## src/rtl/reciprocal_float_cu.sv

```systemverilog
// reciprocal_float_cu: control unit for the floating-point reciprocal datapath.
// Sequences operand load, exponent commit, CORDIC start, bounded completion
// wait and the done pulse. Optional macro RECIP_ZERO_TRAP_EN enables the
// zero-operand trap (skip the CORDIC and flag div_zero).
//
// Handshake: start is a level request sampled only in IDLE; done_cordic is a
// one-cycle completion pulse honoured only in WAIT; done is a one-cycle pulse
// and div_zero/timeout_err are valid with it and hold until the next LOAD.
module reciprocal_float_cu #(
  parameter int TIMEOUT_CYCLES = 31
) (
  input  logic       clk,
  input  logic       rst,
  input  logic       start,
  input  logic       done_cordic,
  input  logic       zero_flag,
  output logic       loadE,
  output logic       loadM,
  output logic       loadS,
  output logic       selE,
  output logic       start_cordic,
  output logic       busy,
  output logic       done,
  output logic       div_zero,
  output logic       timeout_err,
  output logic [2:0] state_dbg
);

  typedef enum logic [2:0] {
    S_IDLE  = 3'd0,
    S_LOAD  = 3'd1,
    S_CHECK = 3'd2,
    S_START = 3'd3,
    S_WAIT  = 3'd4,
    S_FIN   = 3'd5
  } state_t;

  // Last counter value at which WAIT may still accept done_cordic.
  localparam logic [7:0] WAIT_LAST = 8'(TIMEOUT_CYCLES - 1);

  state_t     state;
  state_t     state_nxt;
  logic [7:0] wait_cnt;
  logic       zero_trap;
  logic       wait_expired;

`ifdef RECIP_ZERO_TRAP_EN
  assign zero_trap = zero_flag;
`else
  // Zero operands take the normal CORDIC path; the flag is not consulted.
  logic zero_flag_unused;
  assign zero_flag_unused = zero_flag;
  assign zero_trap        = 1'b0;
`endif

  assign wait_expired = (wait_cnt == WAIT_LAST);
  assign state_dbg    = state;

  // State register; reset forces IDLE immediately.
  always_ff @(posedge clk or negedge rst) begin
    if (!rst) state <= S_IDLE;
    else      state <= state_nxt;
  end

  // Next-state logic and control decode (decoded from state).
  always_comb begin
    state_nxt    = state;
    loadE        = 1'b0;
    loadM        = 1'b0;
    loadS        = 1'b0;
    selE         = 1'b0;
    start_cordic = 1'b0;
    busy         = 1'b1;
    done         = 1'b0;
    case (state)
      S_IDLE: begin
        busy = 1'b0;
        if (start) state_nxt = S_LOAD;
      end
      S_LOAD: begin
        loadE     = 1'b1;
        loadM     = 1'b1;
        loadS     = 1'b1;
        selE      = 1'b1;
        state_nxt = S_CHECK;
      end
      S_CHECK: begin
        // Commit 253-E+cin unless the operand is trapped as zero.
        loadE     = !zero_trap;
        state_nxt = zero_trap ? S_FIN : S_START;
      end
      S_START: begin
        start_cordic = 1'b1;
        state_nxt    = S_WAIT;
      end
      S_WAIT: begin
        if (done_cordic || wait_expired) state_nxt = S_FIN;
      end
      S_FIN: begin
        done      = 1'b1;
        state_nxt = S_IDLE;
      end
      default: state_nxt = S_IDLE;
    endcase
  end

  // Wait counter: cleared in START, saturating increment in WAIT.
  always_ff @(posedge clk or negedge rst) begin
    if (!rst)                                  wait_cnt <= 8'd0;
    else if (state == S_START)                 wait_cnt <= 8'd0;
    else if (state == S_WAIT && wait_cnt != 8'hFF) wait_cnt <= wait_cnt + 8'd1;
  end

  // Status flags: cleared when a run is accepted, set on the way to FIN.
  always_ff @(posedge clk or negedge rst) begin
    if (!rst) begin
      div_zero    <= 1'b0;
      timeout_err <= 1'b0;
    end else begin
      if (state == S_IDLE && start) begin
        div_zero    <= 1'b0;
        timeout_err <= 1'b0;
      end
      if (state == S_CHECK && zero_trap)                      div_zero    <= 1'b1;
      if (state == S_WAIT && !done_cordic && wait_expired)    timeout_err <= 1'b1;
    end
  end

endmodule

```

## config.mk

```make
export PLATFORM = ihp-sg13g2
export DESIGN_NAME = reciprocal_float_cu
export DESIGN_NICKNAME = d
export VERILOG_FILES = /design/src/rtl/reciprocal_float_cu.sv
export SDC_FILE = /design/constraint.sdc
export NUM_CORES = 1
export LEC_CHECK = 0
export BUFFER_PORTS_ARGS = -buffer_cell sg13g2_buf_4
export CAP_MARGIN = 30
export CORE_AREA = 20 20 83 86
export CTS_CLUSTER_SIZE = 5
export DETAILED_ROUTE_END_ITERATION = 16
export DIE_AREA = 0 0 103 106
export GPL_ROUTABILITY_DRIVEN = 0
export GPL_TIMING_DRIVEN = 0
export PLACE_DENSITY = 0.57
export SKIP_CTS_REPAIR_TIMING = 1
export SYNTH_ARGS = -nofsm -noshare
export SYNTH_HDL_FRONTEND = slang
export SYNTH_SLANG_ARGS = --single-unit
export TNS_END_PERCENT = 1
```

## constraint.sdc

```tcl
create_clock -name clk -period 0.9 [get_ports clk]
set_input_delay 0.18 -clock clk [delete_from_list [all_inputs] [get_ports clk]]
set_output_delay 0.18 -clock clk [all_outputs]
set_load 0.02 [all_outputs]
```

==> results of run 1 <==
[routing by layer]
metal   share of wire  global-route usage
Metal5              0                   0
Metal4          0.012                   0
Metal3           0.47              0.0560
Metal2           0.52              0.0736
[worst min-delay path, cell delays in order]
cell and delay, ps:
buf_4 60, inv_1 50, a221oi_1 70
[cells in the mapped netlist]
cell | instances | area [um2]
a21o_1 | 2 | 25.4
a221oi_1 | 1 | 14.5
and2_1 | 4 | 36.3
and3_1 | 1 | 12.7
and4_1 | 2 | 29.0
and4_2 | 1 | 16.3
buf_1 | 4 | 29.0
dfrbpq_1 | 12 | 588
inv_1 | 5 | 27.2
mux2_1 | 1 | 18.1
nand2_1 | 7 | 50.8
nand2b_1 | 2 | 18.1
nand3_1 | 5 | 45.4
nand3b_1 | 1 | 12.7
nand4_1 | 3 | 32.7
nor2_1 | 4 | 29.0
nor2b_1 | 3 | 27.2
nor2b_2 | 1 | 12.7
nor3_1 | 2 | 18.1
nor3_2 | 1 | 16.3
nor4_1 | 1 | 10.9
o21ai_1 | 9 | 81.6
or2_1 | 1 | 9.07
or3_1 | 1 | 12.7
tielo | 1 | 7.26
xnor2_1 | 1 | 14.5
[final timing paths]
kind | to | slack, ps | depth (start not counted)
worst min-delay path | state_dbg[0] | 210 | 3
worst min register to register | state_dbg[1] | 320 | 1
worst max-delay path | start_cordic | -100 | 6
max in group asynchronous | wait_cnt[3] | 410 | 2
worst max register to register | wait_cnt[6] | -90 | 5
min in group asynchronous | wait_cnt[5] | 320 | 2
[registers in the layout, summed over array words and instances (netlist names)]
register / cells
wait_cnt: 8
state_dbg: 3
timeout_err: 1
[metrics by stage]
stage	cell area [um2]	worst slack, ps	total power [mW]
global route	1780	-176	2.38
floorplan	1200	7.06	1.33
global placement	1400	-50.9	1.65
finish	1780	-103	2.27
detailed placement	1430	-152	1.68
CTS	1460	-365	1.86
[layout by cell type, fill, tap and decap left out, drive strengths merged]
master | synthesis | layout
a21o | 2 | 2
a221oi | 1 | 1
and2 | 4 | 4
and3 | 1 | 1
and4 | 3 | 3
buf | 4 | 47
dfrbpq | 12 | 12
inv | 5 | 5
mux2 | 1 | 1
nand2 | 7 | 7
nand2b | 2 | 2
nand3 | 5 | 5
nand3b | 1 | 1
nand4 | 3 | 3
nor2 | 4 | 4
nor2b | 4 | 4
nor3 | 3 | 3
nor4 | 1 | 1
o21ai | 9 | 9
or2 | 1 | 1
or3 | 1 | 1
tielo | 1 | 1
xnor2 | 1 | 1
[power by group]
part	total [mW]	internal (mW)	switching, mW
clock network	0.184	0.0672	0.117
registers	0.937	0.868	0.0685
logic	1.15	0.668	0.480
[logic make-up (layout without fill, tap and decap cells)]
kind of cell	count (synthesis)	in the layout
xor gates and xnor gates	1	1
DFF	12	12
buffers and inverters	9	52
other	1	1
AOI/OAI and AO/OA	12	12
and+or+nand+nor	40	40
muxes	1	1
[area by class of cell]
| class | count | area [um2] |
|---|---|---|
| tie | 1 | 7.26 |
| fill | 242 | 2000 |
| multi-input combinational | 54 | 562 |
| clock buffer | 3 | 27.2 |
| sequential | 12 | 599 |
| inverter | 5 | 39.9 |
| buffer | 4 | 32.7 |
| timing repair buffer | 40 | 510 |
==> flow_summary_export.csv, run 1 <==
group,metric,value,unit
synth,netlist_instances,76,
synth,synth_comb_area_leader,"simple AND/OR/NAND/NOR gates",
synth,post_synth_num_cell_types,26,
critical_path,crit_type,"flop to output port",
die,die_y,106,um
die,die_w,103,um
synth,syn_nets,81,
final_layout,fin_util,0.471,
sta,max_slew_margin,0.899,
global_routing,grt_first_pass_wirelength,3.83,mm
die,initial_core_util,0.317,
critical_path,worstPathArrival,820,ps
synth,synth_xor_area_frac,0.0121,
place,place.port_buffers,14,
synth,synth_compound_area_frac,0.102,
critical_path,crit_slowest_cell,"dfrbpq_2",
global_routing,antenna_found_initial,0,
die,fp.dieArea,10900,um2
detailed_routing,wl_metal3,1.26,mm
critical_path,cp_top_family,"buffers and inverters",
worst_hold_path,worstHoldPathType,"input pin to flop",
synth,synthesis.area,1200,um2
final_layout,stdcell_count,119,
detailed_routing,routedWlPerCell,22.5,um
critical_path,path_common_cell,"buf_8",
critical_path,path_buf_inv,5,
critical_path,max_stage_delay,210,ps
run_status,outcome,"complete, but fails checks",
sta,period_needed,1000,ps
sta,layout_setup_ws,-103,ps
die,nWellTaps,0,
global_routing,grt_max_degree,9,
sta,hold_slack,207,ps
critical_path,critPathLaunchType,"flop",
sta,hold_violations,0,
critical_path,startpoint,"state_dbg[0]",
critical_path,crit_fanout,7,
synth,ys.warnings.count,1,
sta,finalSetupViolCount,14,
sta,rsz0062_at_grt,"true",
final_layout,diodes,0,
detailed_routing,drc,0,
global_routing,grt_pass1_vias,640,
synth,synthSimpleGateAreaFrac,0.326,
cts,clock_sinks,12,
sta,drv_fanout,0,
cts,h-tree-depth,1,
die,rows,16,
pwr,power.density,1280,nW/um2
cts,root_buffer,"buf_2",
cts,numCtsBuffers,3,
run_status,violations,"negative setup slack",
detailed_routing,vias,683,
cts,cts_tree,"done",
pwr,power.leakage,135,nW
cts,cts_buffer_depth,2,
synth,synth-seq-cells,12,
die,ios,17,
job,drv_cap,0,
detailed_routing,firstDrtPassIters,4,
critical_path,rr_startpoint,"wait_cnt[0]",
global_routing,grt_overflow,0,
detailed_routing,drt-metal2-wl,1.38,mm
sta,slew_viol_final,0,
die,coreArea,3770,um2
detailed_routing,drt-total-wl,2.67,mm
synth,ys_seq_area_frac,0.492,
place,dp_hpwl,1.78,mm
sta,fmax,997,MHz
critical_path,cp.required,720,ps
worst_hold_path,worstHoldStart,"start",
critical_path,crit_chain,"buf_8 > nand3b_1 > buf_2 > buf_8 > inv_8 > buf_16",
sta,tightest_slew,254,ps
synth,synth.avg_cell_area,15.7,um2
final_layout,drive_above_1_share,0.328,
global_routing,grt_use_total,0.0318,
cts,clk_pin_slew,70,ps
detailed_routing,metal4_length,33,um
pwr,vdd_drop_max,0.00554,V
detailed_routing,drt_iter0_drc,46,
synth,muxShareOfSynthArea,0.0152,
place,dp_cells,94,
sta,finalCritPeriodShare,1.11,
final_layout,nets,126,
critical_path,end_kind,"output port",
cts,clkLatencyLatePin,180,ps
sta,fin_worst_skew,10.2,ps
sta,setup_tns,-828,ps
detailed_routing,ant_nets,0,
detailed_routing,routed_via_density,5.74,
final_layout,syn2layout_area_growth,48.7,%
(Power assumes the default switching activity.)
==> inputs of run 2 (changes only) <==
PLACE_DENSITY = 0.49   (was 0.57)
==> run 2 against run 1 <==
  * The run still ends with negative setup slack unresolved
  * Setup slack better by 12 ps
  * Register-to-register slack about the same
  * Flip-flop and latch count unchanged
  * Critical path depth down 1
  * Largest power group unchanged
==> flow_summary_export.csv, run 2 (synthesis gave the netlist of run 1 again) <==
group,metric,value,unit
run_status,outcome,"complete, but fails checks",
run_status,violations,"negative setup slack",
final_layout,top_register,"wait_cnt",
critical_path,crit_fanout,7,
final_layout,final_common_cell,"buf_1",
detailed_routing,wl_metal3,1.07,mm
critical_path,reg2reg_depth,5,
global_routing,grt_overflow,0,
detailed_routing,routed_via_density,5.49,
place,pre_cts_slack,-180,ps
critical_path,rr_endpoint,"wait_cnt[2]",
worst_hold_path,worstHoldStart,"start",
cts,clk_pin_slew,70,ps
sta,fmax,1010,MHz
final_layout,largest_reg_flops,8,
cts,clock_sinks,12,
pwr,intPower,1.47,mW
die,rows,16,
place,dp_hpwl,1.73,mm
critical_path,critPathLaunchType,"flop",
sta,finalCritPeriodShare,1.10,
pwr,p_seq_frac,0.448,
sta,slew_viol_final,0,
sta,hold_slack,202,ps
detailed_routing,drc,0,
sta,drv_fanout,0,
pwr,vdd_drop_max,0.0104,V
sta,period_needed,991,ps
sta,tightest_slew,254,ps
detailed_routing,vias,609,
sta,finalSetupViolCount,12,
cts,h-tree-depth,1,
critical_path,cp.required,960,ps
sta,max_slew_margin,0.899,
worst_hold_path,worstHoldPathType,"input pin to flop",
cts,numCtsBuffers,3,
detailed_routing,drt-metal2-wl,1.40,mm
pwr,p_sw_frac,0.295,
detailed_routing,firstDrtPassIters,3,
cts,root_buffer,"buf_2",
final_layout,diodes,0,
final_layout,syn2layout_area_growth,39.1,%
cts,cts_tree,"done",
detailed_routing,metal4_length,2,um
worst_hold_path,hold_depth,3,
sta,layout_setup_ws,-90.6,ps
global_routing,antenna_found_initial,0,
sta,fin_worst_skew,4.27,ps
job,drv_cap,0,
detailed_routing,drt-total-wl,2.47,mm
critical_path,crit_type,"flop to flop",
die,coreArea,3770,um2
die,die_y,106,um
global_routing,grt_pass1_vias,603,
detailed_routing,routedWlPerCell,22.3,um
pwr,switching_power,0.616,mW
global_routing,grt_first_pass_wirelength,3.57,mm
pwr,power.density,1260,nW/um2
critical_path,rr_startpoint,"state_dbg[2]",
cts,cts_buffer_depth,2,
global_routing,grt_max_degree,9,
pwr,pwr-share-clk,0.084,
worst_hold_path,hold_path_end,"state_dbg[0]",
final_layout,drive_above_1_share,0.333,
pwr,power.leakage,141,nW
sta,setup_tns,-576,ps
die,fp.dieArea,10900,um2
pwr,p_comb_frac,0.467,
die,nWellTaps,0,
cts,clkLatencyLatePin,170,ps
detailed_routing,ant_nets,0,
critical_path,worstPathArrival,1050,ps
place,place.port_buffers,14,
die,die_w,103,um
global_routing,grt_use_total,0.0308,
sta,rsz0062_at_grt,"true",
critical_path,r2r_slack,-90,ps
die,initial_core_util,0.317,
die,ios,17,
final_layout,most-common-layout-cells,"buf_1, buf_4, o21ai_1, buf_2, nand2_1",
final_layout,nets,118,
critical_path,end_kind,"flop",
detailed_routing,drt_iter0_drc,25,
sta,hold_violations,0,
## run 2: cell type report
type	count	area, um2
Buffer	4	32.7
Clock buffer	3	27.2
Fill cell	240	2110
Inverter	5	32.7
Multi-Input combinational cell	54	561
Sequential cell	12	599
Tie cell	1	7.26
Timing Repair Buffer	32	405
## run 2: worst max-delay path: stages, from the launching register on
cell	delay (ps)
dfrbpq_2	240
nor2b_2	160
buf_2	120
nand2_1	100
nor3_2	100
mux2_1	170
## run 2: power groups by stage
stage	registers (mW)	clock network (mW)	logic, mW
after floorplan	0.979	0	0.349
after global placement	0.971	0	0.685
after detailed placement	0.950	0	0.734
after CTS	0.934	0.184	0.738
after global routing	0.942	0.208	1.05
final	0.937	0.176	0.976
## run 2: how the worst max path moves through the flow
stage	start	slack, ps	to
4_1_cts	state_dbg[0]	-370	start_cordic
2_1_floorplan	state_dbg[1]	7	wait_cnt[2]
3_3_place_gp	wait_cnt[0]	-70	wait_cnt[6]
3_5_place_dp	state_dbg[0]	-180	wait_cnt[6]
6_report	state_dbg[2]	-90	wait_cnt[2]
5_1_grt	state_dbg[2]	-150	wait_cnt[2]
## run 2: layer usage
metal,up-vias,track usage,part of all wire
Metal1,340,-,-
Metal2,267,0.0736,0.56
Metal3,2,0.0527,0.43
Metal4,0,0,0.00081
Metal5,-,0,0
## run 2: per-stage QoR
stage | total power, mW | cells | util | instance area [um2]
4_1_cts | 1.86 | 97 | 0.387 | 1460
3_3_place_gp | 1.66 | 90 | 0.372 | 1400
6_report | 2.09 | 111 | 0.441 | 1660
5_1_grt | 2.21 | 111 | 0.441 | 1660
3_5_place_dp | 1.68 | 94 | 0.379 | 1430
2_1_floorplan | 1.33 | 76 | - | 1200
